Note: the PDK is modified. The flow below ran on IHP SG13G2 with a modified .lib file, in which the cells' delays, pin capacitances and power were randomly rescaled. The results are therefore not those of the original IHP SG13G2. The other PDK files (.lef, .gds, wire RC) are unchanged.

===== config.mk =====
export PLATFORM = ihp-sg13g2
export DESIGN_NAME = spike_rate_decoder
export DESIGN_NICKNAME = d
export VERILOG_FILES = /design/src/rtl/spike_rate_decoder.sv
export SDC_FILE = /design/constraint.sdc
export NUM_CORES = 1
export LEC_CHECK = 0
export ABC_AREA = 1
export BUFFER_PORTS_ARGS = -buffer_cell sg13g2_buf_2
export CAP_MARGIN = 10
export CORE_AREA = 18 18 240 177
export DETAILED_ROUTE_END_ITERATION = 12
export DIE_AREA = 0 0 258 195
export GPL_ROUTABILITY_DRIVEN = 1
export HOLD_SLACK_MARGIN = 0.1
export LIB_FILES = /design/modified/sg13g2_stdcell_typ_1p20V_25C.lib
export SLEW_MARGIN = 20
export SYNTH_ARGS = -nofsm -noshare
export SYNTH_HDL_FRONTEND = slang
export SYNTH_SLANG_ARGS = --single-unit

===== constraint.sdc =====
create_clock -name clk -period 2.5 [get_ports clk]
set_input_delay 0.25 -clock clk [delete_from_list [all_inputs] [get_ports clk]]
set_output_delay 0.25 -clock clk [all_outputs]
set_load 0.01 [all_outputs]

===== src/rtl/spike_rate_decoder.sv =====
// +--------------------------------------------------------------------------+
// | spike_rate_decoder: per-neuron spike counting over a window of valid     |
// | timesteps, valid/ready count stream and argmax winner report.            |
// | Revision: 1.0                                                            |
// +--------------------------------------------------------------------------+
`default_nettype none

module spike_rate_decoder #(
  parameter  int N_NEURONS = 4,
  parameter  int CNT_W     = 8,
  localparam int IDX_W     = (N_NEURONS > 1) ? $clog2(N_NEURONS) : 1
) (
  input  logic                 clk,
  input  logic                 rst_n,
  input  logic                 start,
  input  logic [CNT_W-1:0]     window_len,
  input  logic                 spike_valid,
  input  logic [N_NEURONS-1:0] spike_in,
  output logic                 busy,
  output logic                 out_valid,
  input  logic                 out_ready,
  output logic [IDX_W-1:0]     out_idx,
  output logic [CNT_W-1:0]     out_count,
  output logic                 done,
  output logic [IDX_W-1:0]     winner_idx,
  output logic [CNT_W-1:0]     winner_cnt
);

  localparam logic [IDX_W-1:0] LAST_IDX = IDX_W'(N_NEURONS - 1);
  localparam logic [IDX_W-1:0] IDX_ONE  = {{(IDX_W-1){1'b0}}, 1'b1};
  localparam logic [CNT_W-1:0] CNT_ONE  = {{(CNT_W-1){1'b0}}, 1'b1};

  typedef enum logic [1:0] {
    S_IDLE  = 2'd0,
    S_ACCUM = 2'd1,
    S_DRAIN = 2'd2
  } state_t;

  state_t           state_q;
  logic [CNT_W-1:0] len_q;
  logic [CNT_W-1:0] step_q;
  logic [CNT_W-1:0] cnt_q [N_NEURONS];
  logic             busy_q;
  logic             out_valid_q;
  logic [IDX_W-1:0] out_idx_q;
  logic             done_q;
  logic [IDX_W-1:0] max_idx_q;
  logic [CNT_W-1:0] max_cnt_q;
  logic [IDX_W-1:0] winner_idx_q;
  logic [CNT_W-1:0] winner_cnt_q;

  logic [CNT_W-1:0] step_d;
  logic [CNT_W-1:0] sel_cnt;
  logic             take_max;
  logic [IDX_W-1:0] max_idx_d;
  logic [CNT_W-1:0] max_cnt_d;

  assign step_d    = step_q + CNT_ONE;
  assign sel_cnt   = cnt_q[out_idx_q];
  // Strict '>' so an equal later count never displaces a lower index.
  assign take_max  = sel_cnt > max_cnt_q;
  assign max_idx_d = take_max ? out_idx_q : max_idx_q;
  assign max_cnt_d = take_max ? sel_cnt   : max_cnt_q;

  always_ff @(posedge clk or negedge rst_n) begin
    if (!rst_n) begin
      state_q      <= S_IDLE;
      len_q        <= '0;
      step_q       <= '0;
      for (int i = 0; i < N_NEURONS; i++) cnt_q[i] <= '0;
      busy_q       <= 1'b0;
      out_valid_q  <= 1'b0;
      out_idx_q    <= '0;
      done_q       <= 1'b0;
      max_idx_q    <= '0;
      max_cnt_q    <= '0;
      winner_idx_q <= '0;
      winner_cnt_q <= '0;
    end else begin
      done_q <= 1'b0;
      case (state_q)
        S_IDLE: begin
          if (start && (window_len != '0)) begin
            len_q     <= window_len;
            step_q    <= '0;
            for (int i = 0; i < N_NEURONS; i++) cnt_q[i] <= '0;
            max_idx_q <= '0;
            max_cnt_q <= '0;
            busy_q    <= 1'b1;
            state_q   <= S_ACCUM;
          end
        end
        S_ACCUM: begin
          if (spike_valid) begin
            for (int i = 0; i < N_NEURONS; i++)
              cnt_q[i] <= cnt_q[i] + {{(CNT_W-1){1'b0}}, spike_in[i]};
            step_q <= step_d;
            if (step_d == len_q) begin
              out_valid_q <= 1'b1;
              out_idx_q   <= '0;
              state_q     <= S_DRAIN;
            end
          end
        end
        S_DRAIN: begin
          if (out_valid_q && out_ready) begin
            max_idx_q <= max_idx_d;
            max_cnt_q <= max_cnt_d;
            if (out_idx_q == LAST_IDX) begin
              out_valid_q  <= 1'b0;
              out_idx_q    <= '0;
              done_q       <= 1'b1;
              busy_q       <= 1'b0;
              winner_idx_q <= max_idx_d;
              winner_cnt_q <= max_cnt_d;
              state_q      <= S_IDLE;
            end else begin
              out_idx_q <= out_idx_q + IDX_ONE;
            end
          end
        end
        default: state_q <= S_IDLE;
      endcase
    end
  end

  assign busy       = busy_q;
  assign out_valid  = out_valid_q;
  assign out_idx    = out_idx_q;
  assign out_count  = out_valid_q ? sel_cnt : '0;
  assign done       = done_q;
  assign winner_idx = winner_idx_q;
  assign winner_cnt = winner_cnt_q;

endmodule

`default_nettype wire

===== ihp-sg13g2_excerpts/config.mk =====
# Excerpt of ihp-sg13g2/config.mk
# A value set with ?= is a default, which the design's own settings replace.
export DONT_USE_CELLS += \
sg13g2_lgcp_1 \
sg13g2_sighold \
sg13g2_slgcp_1 \
sg13g2_dfrbp_2
export MIN_ROUTING_LAYER    ?= Metal2
export MAX_ROUTING_LAYER    ?= Metal5

===== ihp-sg13g2_excerpts/tech.lef =====
# Excerpt of ihp-sg13g2/lef/sg13g2_tech.lef
LAYER Metal1
  TYPE ROUTING ;
  DIRECTION HORIZONTAL ;
  PITCH 0.42 ;
  WIDTH 0.16 ;
END Metal1
LAYER Metal2
  TYPE ROUTING ;
  DIRECTION VERTICAL ;
  PITCH 0.48 ;
  WIDTH 0.20 ;
END Metal2
LAYER Metal3
  TYPE ROUTING ;
  DIRECTION HORIZONTAL ;
  PITCH 0.42 ;
  WIDTH 0.20 ;
END Metal3
LAYER Metal4
  TYPE ROUTING ;
  DIRECTION VERTICAL ;
  PITCH 0.48 ;
  WIDTH 0.20 ;
END Metal4
LAYER Metal5
  TYPE ROUTING ;
  DIRECTION HORIZONTAL ;
  PITCH 0.42 ;
  WIDTH 0.20 ;
END Metal5
# Excerpt of ihp-sg13g2/lef/sg13g2_stdcell.lef
SITE CoreSite
  CLASS CORE ;
  SIZE 0.48 BY 3.78 ;
END CoreSite

===== ihp-sg13g2_excerpts/setRC.tcl =====
# Excerpt of ihp-sg13g2/setRC.tcl
# kohm/um and pF/um, for estimates until the routed wires are extracted.
set_layer_rc -layer Metal2 -resistance 2.53519E-03 -capacitance 1.69121E-04
set_layer_rc -layer Metal3 -resistance 1.54329E-03 -capacitance 1.82832E-04
set_layer_rc -layer Metal4 -resistance 6.31424E-04 -capacitance 1.66454E-04
set_layer_rc -layer Metal5 -resistance 6.84051E-04 -capacitance 8.57431E-05
set_wire_rc -signal -resistance 2.07259E-03 -capacitance 1.73072E-04
set_wire_rc -clock -resistance 2.48603E-03 -capacitance 1.44812E-04

===== ihp-sg13g2_excerpts/modified/cells.lib =====
/* Modified .lib (not the original IHP SG13G2 values) */
/* Excerpt of the modified library that the flow read. Cells: for some kinds of gate, the type with
   the most instances after synthesis (run 1). It also covers part of the worst setup path after
   layout (run 1). Some of that path's arcs have their delay table, with only the index points near
   the path's slews and loads. The other tables are samples, cut to their first index points. Other
   cells, attributes and tables are omitted. */
/* /design/modified/sg13g2_stdcell_typ_1p20V_25C.lib (modified) */
library (sg13g2_stdcell_typ_1p20V_25C) {
  delay_model : table_lookup;
  capacitive_load_unit (1,pf);
  leakage_power_unit : "1pW";
  time_unit : "1ns";
  voltage_unit : "1V";
  input_threshold_pct_fall : 50;
  input_threshold_pct_rise : 50;
  nom_voltage : 1.2;
  output_threshold_pct_fall : 50;
  output_threshold_pct_rise : 50;
  slew_lower_threshold_pct_fall : 20;
  slew_lower_threshold_pct_rise : 20;
  slew_upper_threshold_pct_fall : 80;
  slew_upper_threshold_pct_rise : 80;
  power_lut_template (POWER_7x7ds1) {
    variable_1 : input_transition_time;
    variable_2 : total_output_net_capacitance;
  }
  lu_table_template (TIMING_DELAY_7x7ds1) {
    variable_1 : input_net_transition;
    variable_2 : total_output_net_capacitance;
  }
  power_lut_template (passive_POWER_7x1ds1) {
    variable_1 : input_transition_time;
  }
  cell (sg13g2_a21oi_1) {
    area : 9.072;
    cell_leakage_power : 84.713;
    pin (Y) {
      direction : "output";
      function : "!((A1*A2)+B1)";
      timing () {
        related_pin : "A1";
        timing_sense : negative_unate;
        timing_type : combinational;
        cell_rise (TIMING_DELAY_7x7ds1) {
          index_1 ("0.0186, 0.0966");
          index_2 ("0.001, 0.0234");
          values ( \
            "0.0440956, 0.167981", \
            "0.0682889, 0.198492" \
          );
        }
      }
    }
    pin (A1) {
      direction : "input";
      capacitance : 0.00337559;
      rise_capacitance : 0.00334423;
      fall_capacitance : 0.00340695;
    }
    pin (A2) {
      direction : "input";
      capacitance : 0.00341543;
      rise_capacitance : 0.00346732;
      fall_capacitance : 0.00336354;
    }
    pin (B1) {
      direction : "input";
      capacitance : 0.00322368;
      rise_capacitance : 0.00330266;
      fall_capacitance : 0.00314472;
    }
  }
  cell (sg13g2_and2_1) {
    area : 9.072;
    cell_leakage_power : 140.362;
    pin (X) {
      direction : "output";
      function : "(A*B)";
      timing () {
        related_pin : "A";
        timing_sense : positive_unate;
        timing_type : combinational;
        cell_rise (TIMING_DELAY_7x7ds1) {
          index_1 ("0.0186, 0.0966, 0.174");
          index_2 ("0.001, 0.0234, 0.039");
          values ( \
            "0.0616567, 0.125626, 0.16627", \
            "0.0915931, 0.156468, 0.197041", \
            "0.111238, 0.176881, 0.217665" \
          );
        }
      }
    }
    pin (A) {
      direction : "input";
      capacitance : 0.00320363;
      rise_capacitance : 0.00320591;
      fall_capacitance : 0.00320133;
    }
    pin (B) {
      direction : "input";
      capacitance : 0.00319551;
      rise_capacitance : 0.00326277;
      fall_capacitance : 0.00312825;
    }
  }
  cell (sg13g2_buf_1) {
    area : 7.2576;
    cell_leakage_power : 153.341;
    pin (X) {
      direction : "output";
      function : "A";
      timing () {
        related_pin : "A";
        timing_sense : positive_unate;
        timing_type : combinational;
        cell_fall (TIMING_DELAY_7x7ds1) {
          index_1 ("0.0186, 0.0966, 0.174, 0.3294");
          index_2 ("0.0234, 0.039, 0.0648");
          values ( \
            "0.107891, 0.142774, 0.200168", \
            "0.142136, 0.177085, 0.234525", \
            "0.163464, 0.198522, 0.256115", \
            "0.194589, 0.229552, 0.287209" \
          );
        }
      }
    }
    pin (A) {
      direction : "input";
      capacitance : 0.00255763;
      rise_capacitance : 0.00259078;
      fall_capacitance : 0.00252448;
    }
  }
  cell (sg13g2_dfrbpq_1) {
    area : 48.9888;
    cell_leakage_power : 699.407;
    pin (Q) {
      direction : "output";
      function : "IQ";
      timing () {
        related_pin : "CLK";
        timing_sense : non_unate;
        timing_type : rising_edge;
        cell_rise (TIMING_DELAY_7x7ds1) {
          index_1 ("0.0186, 0.0966, 0.174");
          index_2 ("0.0648, 0.108");
          values ( \
            "0.303068, 0.410656", \
            "0.337181, 0.44484", \
            "0.360155, 0.46778" \
          );
        }
      }
    }
    pin (CLK) {
      direction : "input";
      capacitance : 0.00340671;
      rise_capacitance : 0.0036523;
      fall_capacitance : 0.00312018;
      internal_power () {
        rise_power (passive_POWER_7x1ds1) {
          index_1 ("0.0186, 0.0966, 0.174");
          values ( \
            "0.00673855, 0.0065029, 0.00651901" \
          );
        }
      }
    }
    pin (D) {
      direction : "input";
      capacitance : 0.00174613;
      rise_capacitance : 0.00173372;
      fall_capacitance : 0.00175856;
    }
    pin (RESET_B) {
      direction : "input";
      capacitance : 0.00625659;
      rise_capacitance : 0.00626881;
      fall_capacitance : 0.00624641;
    }
    ff (IQ,IQN) {
      clear : "RESET_B'";
      clocked_on : "CLK";
      next_state : "D";
    }
  }
  cell (sg13g2_inv_1) {
    area : 5.4432;
    cell_leakage_power : 72.4537;
    pin (Y) {
      direction : "output";
      function : "!(A)";
      timing () {
        related_pin : "A";
        timing_sense : negative_unate;
        timing_type : combinational;
        cell_rise (TIMING_DELAY_7x7ds1) {
          index_1 ("0.0186, 0.0966");
          index_2 ("0.001, 0.0234");
          values ( \
            "0.0193308, 0.0798031", \
            "0.0374434, 0.119736" \
          );
        }
      }
      internal_power () {
        related_pin : "A";
        rise_power (POWER_7x7ds1) {
          index_1 ("0.0186, 0.0966, 0.174");
          index_2 ("0.001, 0.0234, 0.039");
          values ( \
            "0.00119951, 0.0015425, 0.00153778", \
            "0.00119916, 0.00135157, 0.00141213", \
            "0.00134411, 0.00130757, 0.00134415" \
          );
        }
      }
    }
    pin (A) {
      direction : "input";
      capacitance : 0.00275275;
      rise_capacitance : 0.00280243;
      fall_capacitance : 0.00270308;
    }
  }
  cell (sg13g2_nand2_1) {
    area : 7.2576;
    cell_leakage_power : 62.5591;
    pin (Y) {
      direction : "output";
      function : "!(A*B)";
    }
    pin (A) {
      direction : "input";
      capacitance : 0.00294365;
      rise_capacitance : 0.00298619;
      fall_capacitance : 0.0029011;
    }
    pin (B) {
      direction : "input";
      capacitance : 0.00303768;
      rise_capacitance : 0.00315795;
      fall_capacitance : 0.0029174;
    }
  }
  cell (sg13g2_nand2_2) {
    area : 10.8864;
    pin (Y) {
      direction : "output";
      function : "!(A*B)";
      timing () {
        related_pin : "A";
        timing_sense : negative_unate;
        timing_type : combinational;
        cell_rise (TIMING_DELAY_7x7ds1) {
          index_1 ("0.0186, 0.0966, 0.174");
          index_2 ("0.001, 0.0468");
          values ( \
            "0.0288272, 0.122237", \
            "0.0549504, 0.182386", \
            "0.0675726, 0.229778" \
          );
        }
      }
    }
    pin (A) {
      direction : "input";
      capacitance : 0.00570345;
      rise_capacitance : 0.0057979;
      fall_capacitance : 0.00560901;
    }
    pin (B) {
      direction : "input";
      capacitance : 0.00582739;
      rise_capacitance : 0.00607136;
      fall_capacitance : 0.00558343;
    }
  }
  cell (sg13g2_nor2_1) {
    area : 7.2576;
    cell_leakage_power : 120.239;
    pin (Y) {
      direction : "output";
      function : "!(A+B)";
      internal_power () {
        related_pin : "B";
        rise_power (POWER_7x7ds1) {
          index_1 ("0.0186, 0.0966");
          index_2 ("0.001, 0.0234, 0.039");
          values ( \
            "0.00120234, 0.00142722, 0.00142857", \
            "0.00115744, 0.00129088, 0.00131" \
          );
        }
      }
    }
    pin (A) {
      direction : "input";
      capacitance : 0.00301027;
      rise_capacitance : 0.00298206;
      fall_capacitance : 0.00303849;
    }
    pin (B) {
      direction : "input";
      capacitance : 0.00288987;
      rise_capacitance : 0.00296284;
      fall_capacitance : 0.00281689;
    }
  }
  cell (sg13g2_nor2_2) {
    area : 10.8864;
    pin (Y) {
      direction : "output";
      function : "!(A+B)";
      timing () {
        related_pin : "A";
        timing_sense : negative_unate;
        timing_type : combinational;
        cell_fall (TIMING_DELAY_7x7ds1) {
          index_1 ("0.0186, 0.0966, 0.174, 0.3294, 0.6408");
          index_2 ("0.001, 0.0234");
          values ( \
            "0.0234084, 0.0503087", \
            "0.048401, 0.0910463", \
            "0.062458, 0.11859", \
            "0.0813233, 0.158933", \
            "0.106683, 0.216325" \
          );
        }
      }
      timing () {
        related_pin : "B";
        timing_sense : negative_unate;
        timing_type : combinational;
        cell_fall (TIMING_DELAY_7x7ds1) {
          index_1 ("0.0186, 0.0966, 0.174");
          index_2 ("0.001, 0.0234");
          values ( \
            "0.0195595, 0.0471343", \
            "0.038247, 0.0861793", \
            "0.048096, 0.111735" \
          );
        }
      }
    }
    pin (A) {
      direction : "input";
      capacitance : 0.00574529;
      rise_capacitance : 0.00570002;
      fall_capacitance : 0.00579055;
    }
    pin (B) {
      direction : "input";
      capacitance : 0.00554828;
      rise_capacitance : 0.00569361;
      fall_capacitance : 0.00540293;
    }
  }
  cell (sg13g2_nor2b_2) {
    area : 12.7008;
    pin (Y) {
      direction : "output";
      function : "!(A+!B_N)";
      timing () {
        related_pin : "B_N";
        timing_sense : positive_unate;
        timing_type : combinational;
        cell_rise (TIMING_DELAY_7x7ds1) {
          index_1 ("0.0186, 0.0966");
          index_2 ("0.001, 0.0468");
          values ( \
            "0.0777717, 0.211842", \
            "0.115418, 0.249606" \
          );
        }
      }
    }
    pin (A) {
      direction : "input";
      capacitance : 0.00561493;
      rise_capacitance : 0.0057697;
      fall_capacitance : 0.00546018;
    }
    pin (B_N) {
      direction : "input";
      capacitance : 0.00265367;
      rise_capacitance : 0.00269777;
      fall_capacitance : 0.00260956;
    }
  }
  cell (sg13g2_o21ai_1) {
    area : 9.072;
    cell_leakage_power : 126.64;
    pin (Y) {
      direction : "output";
      function : "!((A1+A2)*B1)";
      timing () {
        related_pin : "A1";
        timing_sense : negative_unate;
        timing_type : combinational;
        cell_rise (TIMING_DELAY_7x7ds1) {
          index_1 ("0.0186, 0.0966, 0.174");
          index_2 ("0.001, 0.0234, 0.039");
          values ( \
            "0.0748625, 0.250462, 0.370702", \
            "0.10679, 0.286756, 0.407313", \
            "0.12755, 0.317817, 0.438815" \
          );
        }
      }
    }
    pin (A1) {
      direction : "input";
      capacitance : 0.00360756;
      rise_capacitance : 0.00370667;
      fall_capacitance : 0.00350844;
    }
    pin (A2) {
      direction : "input";
      capacitance : 0.00357444;
      rise_capacitance : 0.00377447;
      fall_capacitance : 0.00337442;
    }
    pin (B1) {
      direction : "input";
      capacitance : 0.0034343;
      rise_capacitance : 0.00353059;
      fall_capacitance : 0.00333801;
    }
  }
  cell (sg13g2_xnor2_1) {
    area : 14.5152;
    cell_leakage_power : 190.872;
    pin (Y) {
      direction : "output";
      function : "!(A^B)";
      timing () {
        related_pin : "A";
        timing_sense : non_unate;
        timing_type : combinational;
        cell_rise (TIMING_DELAY_7x7ds1) {
          index_1 ("0.0186, 0.0966, 0.174");
          index_2 ("0.001, 0.0234");
          values ( \
            "0.0511323, 0.17523", \
            "0.0770215, 0.205468", \
            "0.0931044, 0.231585" \
          );
        }
      }
    }
    pin (A) {
      direction : "input";
      capacitance : 0.0059591;
      rise_capacitance : 0.00599428;
      fall_capacitance : 0.00592392;
    }
    pin (B) {
      direction : "input";
      capacitance : 0.00539361;
      rise_capacitance : 0.00541619;
      fall_capacitance : 0.00537103;
    }
  }
}

(results with the modified .lib)
# --- Yosys cells after proc, flatten, opt, wreduce, memory -nomap -nowiden ---
# Index checks and enable logic that the tools add are counted.
word_totals:
  out_inout_bits: 23
  reg_bits: 75
op_classes:
  muxes: 38
  n_eq_ne: 9
  n_reduce_logical: 15
  bitwise: 1
  n_lt_le_gt_ge: 2
  addsub: 6
ops:
  columns: ["operator", "count"]
  rows:
  - ["$mux 32", 2]
  - ["$pmux 32 s2", 1]
  - ["$mux 8", 7]
  - ["$add 8x1->8", 4]
  - ["$pmux 8 s2", 2]
  - ["$mux 2", 12]
  - ["$bmux 8 s2", 1]
  - ["$ne 2x2->1 const B", 5]
  - ["$reduce_and 5->1", 2]
  - ["$reduce_and 3->1", 3]
  - ["$add 8x1->8 const B", 1]
  - ["$eq 8x8->1", 1]
  - ["$gt 8x8->1", 1]
  - ["$mux 1", 8]
  - ["$pmux 2 s2", 2]
  - ["$reduce_and 4->1", 2]
  - ["$reduce_bool 8->1", 1]
  - ["$pmux 2 s3", 1]
  - ["$reduce_bool 2->1", 3]
  - ["$eq 2x2->1 const B", 2]
  - ["$pmux 1 s2", 2]
  - ["$ge 3x3->1 const B", 1]
  - ["$not 2->3", 1]
  - ["$add 2x1->2 const B", 1]
  - ["4 further kinds", 5]

# --- Depth between registers and ports, before layout ---
# Gate-level depths: netlist (run 1).
logic_depth:
  word_depth: 8
  depth_mapped: 20

# --- Least setup slack after synthesis (run 1) ---
# Ideal clock, no wire load.
synth_timing:
  path_kind: "register to register"
  start: "register out_idx_q[0] (netlist: out_idx[0])"
  end: "register winner_cnt_q[1] (netlist: winner_cnt[1])"
  required_ns: 2.393
  synth_period_minus_slack_ns: 1.595
  path_buffers: 3
  stages_incl_launch_ff: 19
  path_slack_ns: 0.905
  arrival_time_ns: 1.489
  cell_sequence: "dfrbpq_1 buf_16 nand2_2 buf_8 nor2_2 nor2_2 nand2_2 nor2_2 nor2_2 nand2_2 nor2_2 nor2b_2 nor2b_2 buf_8 nor2_2 nor2_2 nor2_1 nor2_1 nor2_2"
synth_via:
  elab_chain_cells: 6
  elab_cells_between_ends: 8
synth_rtl:
  columns: ["item", "line_no", "text"]
  rows:
  - ["start, declared", "45", "logic [IDX_W-1:0] out_idx_q;"]
  - ["start signal, assigned", "118", "out_idx_q <= out_idx_q + IDX_ONE;"]
  - ["$not 2->3 (not written as such)", "59", "assign sel_cnt = cnt_q[out_idx_q];"]
  - ["$bmux 8 s2", "59", null]
  - ["$mux 8 (not written as such) (2 in a row)", "59", null]
  - ["$gt 8x8->1", "61", "assign take_max = sel_cnt > max_cnt_q;"]
  - ["$mux 8", "63", "assign max_cnt_d = take_max ? sel_cnt : max_cnt_q;"]
  - ["end signal, assigned", "115", "winner_cnt_q <= max_cnt_d;"]
  - ["end, declared", "50", "logic [CNT_W-1:0] winner_cnt_q;"]
# Several ways; a longest one is shown, not always the timed one. The select of a mux whose other input is x is not followed.
# A chain may end at the register's enable or synchronous reset.

# --- Final worst setup path (run 1) ---
layout_timing:
  start: "register out_idx_q[0] (netlist: out_idx[0])"
  end: "register winner_idx_q[1] (netlist: winner_idx[1])"
layout_via:
  elab_chain_cells: 6
  elab_cells_between_ends: 8
layout_rtl:
  columns: ["item", "line_no", "text"]
  rows:
  - ["$not 2->3 (not written as such)", "59", null]
  - ["$bmux 8 s2", "59", null]
  - ["$mux 8 (not written as such) (2 in a row)", "59", null]
  - ["$gt 8x8->1", "61", null]
  - ["$mux 2", "62", "assign max_idx_d = take_max ? out_idx_q : max_idx_q;"]
  - ["end signal, assigned", "114", "winner_idx_q <= max_idx_d;"]
  - ["end, declared", "49", "logic [IDX_W-1:0] winner_idx_q;"]
# Several ways; a longest one is shown, not always the timed one. The select of a mux whose other input is x is not followed.

# --- Use of the excerpt's cells after synthesis (run 1) ---
synth_cell_usage:
  columns: ["lib_cell", "count", "total_area_um2"]
  rows:
  - ["nor2_1", 140, 1016.1]
  - ["inv_1", 140, 762.0]
  - ["dfrbpq_1", 75, 3674.2]
  - ["nor2_2", 48, 522.5]
  - ["a21oi_1", 42, 381.0]
  - ["nand2_1", 19, 137.9]
  - ["xnor2_1", 13, 188.7]
  - ["o21ai_1", 13, 117.9]
  - ["buf_1", 10, 72.6]
  - ["nand2_2", 9, 98.0]
  - ["nor2b_2", 5, 63.5]
  - ["and2_1", 4, 36.3]
  - ["types not in the excerpt (17)", 121, 1414.9]
  - ["all cells", 639, 8485.6]

# --- Worst setup path after layout (run 1), arc by arc ---
# Extracted parasitics: loads include the wires, and delays are computed at the effective capacitance, not at the whole load.
layout_launch:
  path_kind: "register to register"
  launch_clock_arrival_ns: 0.3119
layout_path_arcs:
  columns: ["lib_cell", "pins", "edge_in_out", "input_wire_delay_ns", "in_slew_ns", "fanout", "load_cap_pF", "arc_delay_ns", "t_out_ns"]
  rows:
  - ["dfrbpq_1", "CLK to Q", "rise to rise", 0.0000, 0.0296, 8, 0.0799, 0.3450, 0.6570]
  - ["nand2_2", "A to Y", "rise to fall", 0.0005, 0.2934, 3, 0.0160, 0.1840, 0.8414]
  - ["buf_1", "A to X", "fall to fall", 0.0002, 0.1400, 8, 0.0493, 0.2113, 1.0530]
  - ["nor2_2", "B to Y", "fall to rise", 0.0010, 0.1577, 1, 0.0078, 0.0881, 1.1420]
  - ["nor2_2", "A to Y", "rise to fall", 0.0001, 0.0703, 3, 0.0208, 0.0727, 1.2148]
  - ["nand2_2", "A to Y", "fall to rise", 0.0005, 0.0518, 2, 0.0097, 0.0605, 1.2758]
  - ["nor2_2", "B to Y", "rise to fall", 0.0000, 0.0655, 1, 0.0068, 0.0412, 1.3170]
  - ["nor2_2", "B to Y", "fall to rise", 0.0000, 0.0263, 2, 0.0140, 0.0724, 1.3895]
  - ["nand2_2", "A to Y", "rise to fall", 0.0002, 0.0742, 1, 0.0063, 0.0790, 1.4687]
  - ["nor2_2", "A to Y", "fall to rise", 0.0000, 0.0568, 2, 0.0093, 0.0760, 1.5447]
  - ["nor2b_2", "B_N to Y", "rise to rise", 0.0001, 0.0599, 1, 0.0062, 0.1128, 1.6576]
  - ["nor2b_2", "A to Y", "rise to fall", 0.0000, 0.0434, 3, 0.0125, 0.0420, 1.6996]
  - ["buf_1", "A to X", "fall to fall", 0.0001, 0.0356, 8, 0.0397, 0.1514, 1.8511]
  - ["nor3_1", "C to Y", "fall to rise", 0.0006, 0.1276, 2, 0.0199, 0.2620, 2.1137]
  - ["nor2_2", "A to Y", "rise to fall", 0.0003, 0.2795, 1, 0.0045, 0.0863, 2.2003]
  - ["nor2_1", "B to Y", "fall to rise", 0.0000, 0.0589, 1, 0.0064, 0.0798, 2.2800]
  - ["nor2_2", "B to Y", "rise to fall", 0.0001, 0.0774, 1, 0.0021, 0.0358, 2.3159]
layout_path_end:
  arrival_time_ns: 2.3159
  required_ns: 2.7100
  path_slack_ns: 0.3942

(results with the modified .lib)
==> metrics.yaml, run 1 <==
die_x_um: 258
p_per_area_mw_per_mm2: 445
avgSynthCellArea_um2: 13.3
synth_nets: 656
wirelength_um: 15900
diodes: 0
cts_buffer_depth: 2
clk_latency_ps: 310
final_nets: 741
ant_nets: 0
period_share_pct: 84.2
boundaryPins: 40
outcome: "complete, but fails checks"
vias: 3984
htreeDepth: 4
hold_buffers: 6
drt_iter0_drc: 129
syn_inst: 639
gr-total-overflow: 0
die-height_um: 195
synth_area_mm2: 0.00849
hold_viol: 0
grt_max_degree: 17
numCtsBuffers: 17
grt_pass1_wl_um: 25800
drive_gt1_share_pct: 19.7
io_buffers: 39
grt_usage_pct: 4.37
rows: 41
maxCapViolCount: 0
drt-wirelength-per-cell_um: 21.8
peakVddDrop_v: 0.00627
fin_setup_tns_ps: 0
clkTransAtPathRegs_ps: 30
cp_max_fo: 8
synth.yosys.seq_area_share_pct: 43.3
fillers: 2364
ys_warn_count: 1
antenna_found_initial: 0
core_mm2: 0.0344
cts_setup_buffers: 0
fmax_mhz: 475
cts_resized: 0
min_period_ps: 2110
drv_fanout: 1
taps: 0
vias_per_cell: 5.48
drt_drc_violations_left: 0
synth-seq-cells: 75
grt_setup_unrepaired: "false"
path_class: "reg -> reg"
setup_violations: 0
slew_headroom_pct: 83.3
firstDrtPassIters: 4
place_congestion: 0.469
first_global_vias: 4173
finalClockSkew_ps: 7.06
die_area_mm2: 0.0503
clock-sinks: 75
start_util_pct: 24.7
required_ps: 2710
tightest_slew_ps: 418
hp-class: "in -> reg"
violations: "max-fanout violations"
leakage_uw: 1.68
totalPowerFinal_uw: 4340
hpwl_um: 12600
drv_slew: 0
final_core_util_pct: 28.4
critPathCaptureType: "flip-flop"
root_buffer: "buf_8"
synth.distinct_cells: 29
crit_arrival_ps: 2320
area_growth_pct: 14.8
worst_setup_path_start_kind: "flip-flop"
cts_tree: "built"
per-stage QoR:
| stage | hold slack [ps] | instances | worst slack (ps) | area, µm² |
|---|---|---|---|---|
| 6_report | 129 | 727 | 394 | 9750 |
| 5_1_grt | 118 | 727 | 194 | 9750 |
| 4_1_cts | 105 | 727 | 394 | 9750 |
| 3_5_place_dp | 272 | 699 | 403 | 8850 |
| 3_3_place_gp | 275 | 699 | 471 | 8850 |
| 2_1_floorplan | 261 | 639 | 905 | 8490 |
sequential cells by signal (all words and copies together) (netlist names):
name / cells
winner_cnt: 8
out_idx: 2
len_q: 8
winner_idx: 2
cnt_q: 32
step_q: 8
done: 1
busy: 1
max_idx_q: 2
max_cnt_q: 8
out_valid: 1
state_q: 2
cells in the final DEF, fill, tap and decap left out:
| master | count |
|---|---|
| dlygate4sd3_1 | 6 |
| inv_2 | 4 |
| a21oi_1 | 42 |
| nor2b_1 | 20 |
| nor4_1 | 4 |
| nand2_2 | 9 |
| nand4_1 | 2 |
| o21ai_1 | 13 |
| buf_1 | 38 |
| nor2_1 | 140 |
| xor2_1 | 4 |
| buf_2 | 46 |
| and3_1 | 3 |
| nand3b_1 | 4 |
| nand2_1 | 19 |
| nor2_2 | 48 |
| inv_1 | 140 |
| nor3_1 | 46 |
| a22oi_1 | 8 |
| nor3_2 | 12 |
| inv_16 | 1 |
| xnor2_1 | 13 |
| nor2b_2 | 5 |
| buf_16 | 16 |
| and2_1 | 4 |
| nand3_1 | 3 |
| nor4_2 | 1 |
| dfrbpq_1 | 75 |
| buf_8 | 1 |
final timing paths:
kind	start	end	slack [ps]	cells past startpoint
max	out_idx[0]$_DFFE_PN0P_	winner_idx[1]$_DFFE_PN0P_	390	16
min	window_len[1]	len_q[1]$_DFFE_PN0P_	130	3
max reg2reg	out_idx[0]$_DFFE_PN0P_	winner_idx[1]$_DFFE_PN0P_	390	16
min reg2reg	busy$_DFFE_PN0P_	busy$_DFFE_PN0P_	280	2
max in group asynchronous	rst_n	cnt_q[27]$_DFFE_PN0P_	1570	4
min in group asynchronous	rst_n	cnt_q[16]$_DFFE_PN0P_	200	1
cell families (layout without fill, tap and decap cells):
| group | count (synthesis) | in the layout | share of synthesized area [%] |
|---|---|---|---|
| AO/OA/AOI/OAI | 63 | 63 | 6.90 |
| XOR/XNOR | 17 | 17 | 2.91 |
| buffers and inverters | 164 | 252 | 13.0 |
| flip-flops | 75 | 75 | 43.3 |
| AND/OR/NAND/NOR | 320 | 320 | 33.8 |
power by group:
group | switching [µW] | internal (µW)
registers | 176 | 1240
clock network | 457 | 938
logic | 1090 | 432
cell usage after synthesis:
cell	n	area share [%]
nand2_1	19	1.6
inv_2	4	0.34
o21ai_1	13	1.4
nand3b_1	4	0.60
nor4_1	4	0.51
nor2_2	48	6.2
nor2_1	140	12
xnor2_1	13	2.2
buf_2	2	0.21
xor2_1	4	0.68
nor4_2	1	0.26
nor2b_2	5	0.75
nor3_1	46	4.9
and2_1	4	0.43
inv_1	140	9.0
a22oi_1	8	1.0
buf_4	2	0.34
buf_16	2	1.1
buf_8	3	0.83
buf_1	10	0.86
nand3_1	3	0.32
nor3_2	12	2.3
a21oi_1	42	4.5
nand2_2	9	1.2
nor2b_1	20	2.1
and3_1	3	0.45
dfrbpq_1	75	43
nand4_1	2	0.26
inv_16	1	0.41
area by class of cell:
class	instances	area (µm²)	area share [%]
repair buffers	85	746	7.65
multi-input cells	400	3710	38.0
flip-flops and latches	75	3670	37.7
inverters	145	826	8.47
clock buffers	22	795	8.15
metal layers:
metal / GRT usage, % / vias up / wire length [µm]
Metal1: - / 2176 / -
Metal2: 10.0 / 1764 / 8210
Metal3: 7.65 / 44 / 7420
Metal4: 0 / 0 / 233
Metal5: 0 / - / 0
critical path: stages (launching register included):
cell and delay [ps]:
dfrbpq_1 350, nand2_2 180, buf_1 210, nor2_2 90, nor2_2 70, nand2_2 60
nor2_2 40, nor2_2 70, nand2_2 80, nor2_2 80, nor2b_2 110, nor2b_2 40
buf_1 150, nor3_1 260, nor2_2 90, nor2_1 80, nor2_2 40
(Power assumes the default switching activity.)
==> inputs of run 2 (changes only) <==
==> constraint.sdc (replaced) <==
create_clock -name clk -period 2.1 [get_ports clk]
set_input_delay 0.21 -clock clk [delete_from_list [all_inputs] [get_ports clk]]
set_output_delay 0.21 -clock clk [all_outputs]
set_load 0.01 [all_outputs]
(results with the modified .lib)
==> run 2 against run 1 <==
Effect of this change:
- the flow still finishes with violations (max-fanout violations)
- non-clock buffer count rose by 4
- via count fell by 1.5%
- largest power group unchanged
- largest cell class unchanged
- register-to-register slack got worse by 170 ps
- fmax rose by 12%
- first-iteration DRC count fell by 7.0%
==> metrics.yaml, run 2 (synthesized netlist as in run 1, its figures left out) <==
outcome: "complete, but fails checks"
violations: "max-fanout violations"
critPathTopFamily: "simple AND/OR/NAND/NOR gates"
wirelength_um: 15600  # -1.6%
period_share_pct: 89.4  # +5.1 points
dr_wl_metal3_um: 7650  # +3.1%
hpwl_um: 12600  # -0.44%
worst_setup_path_start_kind: "flip-flop"
drt_iter0_drc: 120  # -7.0%
taps: 0  # unchanged
vias_per_cell: 5.37  # -2.1%
cts_resized: 0  # unchanged
area_growth_pct: 15.8
cts_buffer_depth: 2  # unchanged
antenna_found_initial: 0  # unchanged
totalPowerFinal_uw: 5160  # +19%
drv_fanout: 1  # unchanged
die_area_mm2: 0.0503  # unchanged
ant_nets: 0  # unchanged
largest-register: "cnt_q"
fin_setup_tns_ps: 0  # unchanged
largest_reg_flops: 32  # unchanged
grt_pass1_wl_um: 25000  # -3.3%
min_from: "spike_in[0]"
seq_area_mm2: 0.00367  # unchanged
clkTransAtPathRegs_ps: 30  # about the same
setup_violations: 0  # unchanged
hp-class: "in -> reg"
crit_path_max_incr_delay_ps: 210  # -140 ps
cp_max_fo: 8  # unchanged
numCtsBuffers: 17  # unchanged
boundaryPins: 40  # unchanged
drt_drc_violations_left: 0  # unchanged
grt_max_degree: 17  # unchanged
clock-sinks: 75  # unchanged
grt_setup_unrepaired: "false"
required_ps: 2310  # -400 ps
io_buffers: 39  # unchanged
fin_ws_ps: 223  # -171 ps
dpl_worst_slack_ps: 246  # -158 ps
min_period_ps: 1880  # -229 ps
peakVddDrop_v: 0.0177  # +180%
vias: 3923  # -1.5%
reg2reg_depth: 15  # -1
gr-total-overflow: 0  # unchanged
crit_arrival_ps: 2080  # -240 ps
leakage_uw: 1.68  # +0.14%
metal2Wirelength_um: 7680  # -6.5%
drv_slew: 0  # unchanged
start_util_pct: 24.7  # unchanged
crit_start: "out_idx[0]$_DFFE_PN0P_"
critPathCaptureType: "flip-flop"
cts_tree: "built"
numPlacedInstances: 701  # +0.29%
core_mm2: 0.0344  # unchanged
htreeDepth: 4  # unchanged
die-height_um: 195  # unchanged
critical_path_cell_count: 15  # -1
worst-path-buf-inv: 6  # +4
root_buffer: "buf_8"
multi_input_area_mm2: 0.00371  # unchanged
diodes: 0  # unchanged
finalClockSkew_ps: 21.5  # +14.5 ps
wl_metal4_um: 287  # +23%
fmax_mhz: 533  # +12%
tightest_slew_ps: 409  # -8.71 ps
drive_gt1_share_pct: 19.8  # +0.17 points
final_nets: 745  # +0.54%
instances_no_fill: 731  # +0.55%
r2r-start: "out_idx[0]$_DFFE_PN0P_"
place_congestion: 0.469  # +0.11%
cpMostUsedCell: "nor3_1"
worstHoldPathCells: 5  # +2
cp_slowest_cell: "dfrbpq_1"
clk_latency_ps: 330  # +20 ps
p_per_area_mw_per_mm2: 525  # +18%
fillers: 2334  # -1.3%
first_global_vias: 4064  # -2.6%
layout_common_cells: "140 x inv_1, 140 x nor2_1, 75 x dfrbpq_1, 48 x nor2_2"
firstDrtPassIters: 4  # unchanged
crit_chain: "buf_8 -> inv_16 -> buf_1 -> nor2_1 -> nor3_1 -> nor3_1 -> nor3_1 -> nand3b_1 -> nor2b_1 -> buf_1 -> buf_1 -> nor3_1 -> nor3_1 -> nor2b_1 -> inv_1"
grt_usage_pct: 4.30  # -0.070 points
hold_viol: 0  # unchanged
maxCapViolCount: 0  # unchanged
rows: 41  # unchanged
slew_headroom_pct: 83.7  # +0.35 points
path_class: "reg -> reg"
die_x_um: 258  # unchanged
final_core_util_pct: 28.6  # +0.23 points
drt-wirelength-per-cell_um: 21.4  # -2.1%
[run 2: cell types whose count changed in the layout (fill, tap and decap cells not counted)]
cell           change
buf_8              +2
dlygate4sd3_1      +2
[run 2: cell type report]
type	instances	share of cell area, %
timing repair buffer	89	8.40
sequential	75	37.4
multi-input combinational	400	37.7
inverter	145	8.40
clock buffer	22	8.09
[run 2: where the power goes]
part,switching [µW],total [µW],internal (µW)
sequential,206,1680,1480
clock,545,1670,1120
combinational,1280,1810,532
total,2030,5160,3130
[run 2: repair_timing]
| item | in CTS | in global routing |
|---|---|---|
| hold endpoints to repair | 8 | 0 |
| hold buffers | 8 | 0 |
| setup buffers | 0 | 0 |
[run 2: per-stage QoR]
stage          instance area [µm²]  hold WS (ps)
2_1_floorplan                 8490           261
3_3_place_gp                  8900           277
3_5_place_dp                  8900           274
4_1_cts                       9820           149
5_1_grt                       9820           133
6_report                      9820           163
[run 2: per-layer routing]
| metal | part of all wire, % | vias up | GRT usage [%] |
|---|---|---|---|
| Metal5 | 0 | - | 0 |
| Metal3 | 49 | 47 | 7.94 |
| Metal1 | - | 2184 | - |
| Metal2 | 49 | 1692 | 9.33 |
| Metal4 | 1.8 | 0 | 0.0253 |
[run 2: worst paths after layout]
check / to / slack (ps)
max: max_cnt_q[2]$_DFFE_PN0P_ / 220
min: cnt_q[24]$_DFFE_PN0P_ / 160
max reg2reg: max_cnt_q[2]$_DFFE_PN0P_ / 220
min reg2reg: busy$_DFFE_PN0P_ / 280
max in group asynchronous: winner_cnt[4]$_DFFE_PN0P_ / 1430
min in group asynchronous: cnt_q[25]$_DFFE_PN0P_ / 300
[run 2: worst reg2reg max path, delay by kind of cell, from the launching register on]
family | cells | stage delay, ps
flip-flops | 1 | 210
AND/OR/NAND/NOR | 9 | 990
buffers and inverters | 6 | 580
==> inputs of run 3 (changes only) <==
--- a/config.mk
+++ b/config.mk
@@ -14,6 +14,8 @@
 export GPL_ROUTABILITY_DRIVEN = 1
 export HOLD_SLACK_MARGIN = 0.1
 export LIB_FILES = /design/modified/sg13g2_stdcell_typ_1p20V_25C.lib
+export MAX_ROUTING_LAYER = Metal4
+export RECOVER_POWER = 50
 export SLEW_MARGIN = 20
 export SYNTH_ARGS = -nofsm -noshare
 export SYNTH_HDL_FRONTEND = slang
(results with the modified .lib)
==> run 3 against run 2 <==
Effect of this change:
- the flow still finishes with violations (max-fanout violations)
- die area unchanged
- sequential share of layout area grew 0.083 points
- total power about the same
- final cell count unchanged
- non-clock buffer count unchanged
- critical path type unchanged
==> metrics.yaml, run 3 (synthesized netlist as in run 1, its figures left out) <==
crit_start: "out_idx[1]$_DFFE_PN0P_"
multi_input_area_mm2: 0.00371  # unchanged
finalClockSkew_ps: 31.1  # +9.59 ps
crit_path_max_incr_delay_ps: 250  # +40 ps
cts_tree: "built"
gr-total-overflow: 0  # unchanged
grt_pass1_wl_um: 25000  # about the same
root_buffer: "buf_8"
clkTransAtPathRegs_ps: 30  # about the same
critPathTopFamily: "simple AND/OR/NAND/NOR gates"
totalPowerFinal_uw: 5160  # about the same
p_per_area_mw_per_mm2: 527  # +0.20%
metal2Wirelength_um: 7690  # +0.12%
die_area_mm2: 0.0503  # unchanged
r2r-start: "out_idx[1]$_DFFE_PN0P_"
cts_buffer_depth: 2  # unchanged
core_mm2: 0.0344  # unchanged
fin_setup_tns_ps: 0  # unchanged
wl_metal4_um: 252  # -12%
fillers: 2333  # -0.043%
boundaryPins: 40  # unchanged
period_share_pct: 89.7  # +0.35 points
fmax_mhz: 531  # -0.40%
drt_drc_violations_left: 0  # unchanged
cp_slowest_cell: "dfrbpq_1"
final_nets: 745  # unchanged
dr_wl_metal3_um: 7650  # about the same
largest_reg_flops: 32  # unchanged
cts_resized: 0  # unchanged
setup_violations: 0  # unchanged
drt-wirelength-per-cell_um: 21.3  # -0.21%
place_congestion: 0.578  # +23%
drv_slew: 0  # unchanged
drive_gt1_share_pct: 18.2  # -1.6 points
path_class: "reg -> reg"
htreeDepth: 4  # unchanged
grt_max_degree: 17  # unchanged
hp-class: "in -> reg"
maxCapViolCount: 0  # unchanged
drv_fanout: 1  # unchanged
grt_usage_pct: 5.94  # +1.6 points
numCtsBuffers: 17  # unchanged
diodes: 0  # unchanged
largest-register: "cnt_q"
instances_no_fill: 731  # unchanged
hold_viol: 0  # unchanged
vias_per_cell: 5.32  # -0.89%
min_from: "spike_in[2]"
final_core_util_pct: 28.5  # -0.063 points
hold_buffers: 8  # unchanged
taps: 0  # unchanged
layout_common_cells: "140 x inv_1, 140 x nor2_1, 75 x dfrbpq_1, 50 x buf_1, 48 x nor2_2"
firstDrtPassIters: 4  # unchanged
critPathCaptureType: "flip-flop"
crit_chain: "nand2_2 -> buf_8 -> nor2_1 -> nor2_1 -> inv_1 -> nor3_1 -> nor3_1 -> nand3b_1 -> nor2b_1 -> buf_1 -> buf_1 -> nor3_1 -> nor3_1 -> nor2b_1 -> inv_1"
slew_headroom_pct: 84.3  # +0.65 points
clk_latency_ps: 330  # about the same
cts_setup_buffers: 0  # unchanged
worst-path-buf-inv: 5  # -1
peakVddDrop_v: 0.0178  # +0.73%
area_growth_pct: 15.5
first_global_vias: 4093  # +0.71%
hpwl_um: 12600  # unchanged
wirelength_um: 15600  # -0.21%
seq_area_mm2: 0.00367  # unchanged
die_x_um: 258  # unchanged
antenna_found_initial: 0  # unchanged
leakage_uw: 1.68  # about the same
io_buffers: 39  # unchanged
drt_iter0_drc: 142  # +18%
die-height_um: 195  # unchanged
outcome: "complete, but fails checks"
clock-sinks: 75  # unchanged
rows: 41  # unchanged
start_util_pct: 24.7  # unchanged
min_period_ps: 1880  # +7.45 ps
tightest_slew_ps: 393  # -16.2 ps
crit_arrival_ps: 2090  # about the same
ant_nets: 0  # unchanged
violations: "max-fanout violations"
worst_setup_path_start_kind: "flip-flop"
vias: 3888  # -0.89%
numPlacedInstances: 701  # unchanged
grt_setup_unrepaired: "false"
cpMostUsedCell: "nor3_1"
cp_max_fo: 8  # unchanged
required_ps: 2310  # about the same
-- run 3: path summary, 6_finish.rpt --
path	endpoint	slack, ps	cells after the start
min in group asynchronous	cnt_q[6]$_DFFE_PN0P_	350	2
worst min-delay path	cnt_q[8]$_DFFE_PN0P_	160	4
max in group asynchronous	winner_cnt[4]$_DFFE_PN0P_	1380	3
worst max-delay path	max_cnt_q[2]$_DFFE_PN0P_	220	15
worst min register to register	winner_cnt[7]$_DFFE_PN0P_	280	2
worst max register to register	max_cnt_q[2]$_DFFE_PN0P_	220	15
-- run 3: through the flow --
stage | hold WS (ps) | setup WS (ps) | area [µm²]
CTS | 149 | 228 | 9820
floorplan | 261 | 505 | 8490
detailed placement | 274 | 246 | 8900
global placement | 277 | 274 | 8900
global route | 114 | 13.4 | 9800
finish | 161 | 216 | 9800
-- run 3: area by class of cell --
cell class,instances,share of cell area [%]
timing repair buffer,89,8.20
inverter,145,8.42
clock buffer,22,8.11
multi-input combinational,400,37.8
sequential,75,37.5
-- run 3: worst register-to-register path, delay by kind of cell (launching register included) --
kind	cells	stage delay, ps
buffers and inverters	5	510
DFF	1	250
and+or+nand+nor	10	1020
-- run 3: metal layers --
layer,track usage (%),share of wire (%)
Metal2,9.30,49
Metal3,8.01,49
Metal4,0.0253,1.6
Metal5,-,0
-- run 3: where the power goes --
| group | total [µW] | internal, µW | switching, µW |
|---|---|---|---|
| Clock | 1660 | 1120 | 544 |
| Combinational | 1810 | 532 | 1280 |
| Sequential | 1680 | 1480 | 205 |
| Total | 5160 | 3130 | 2030 |
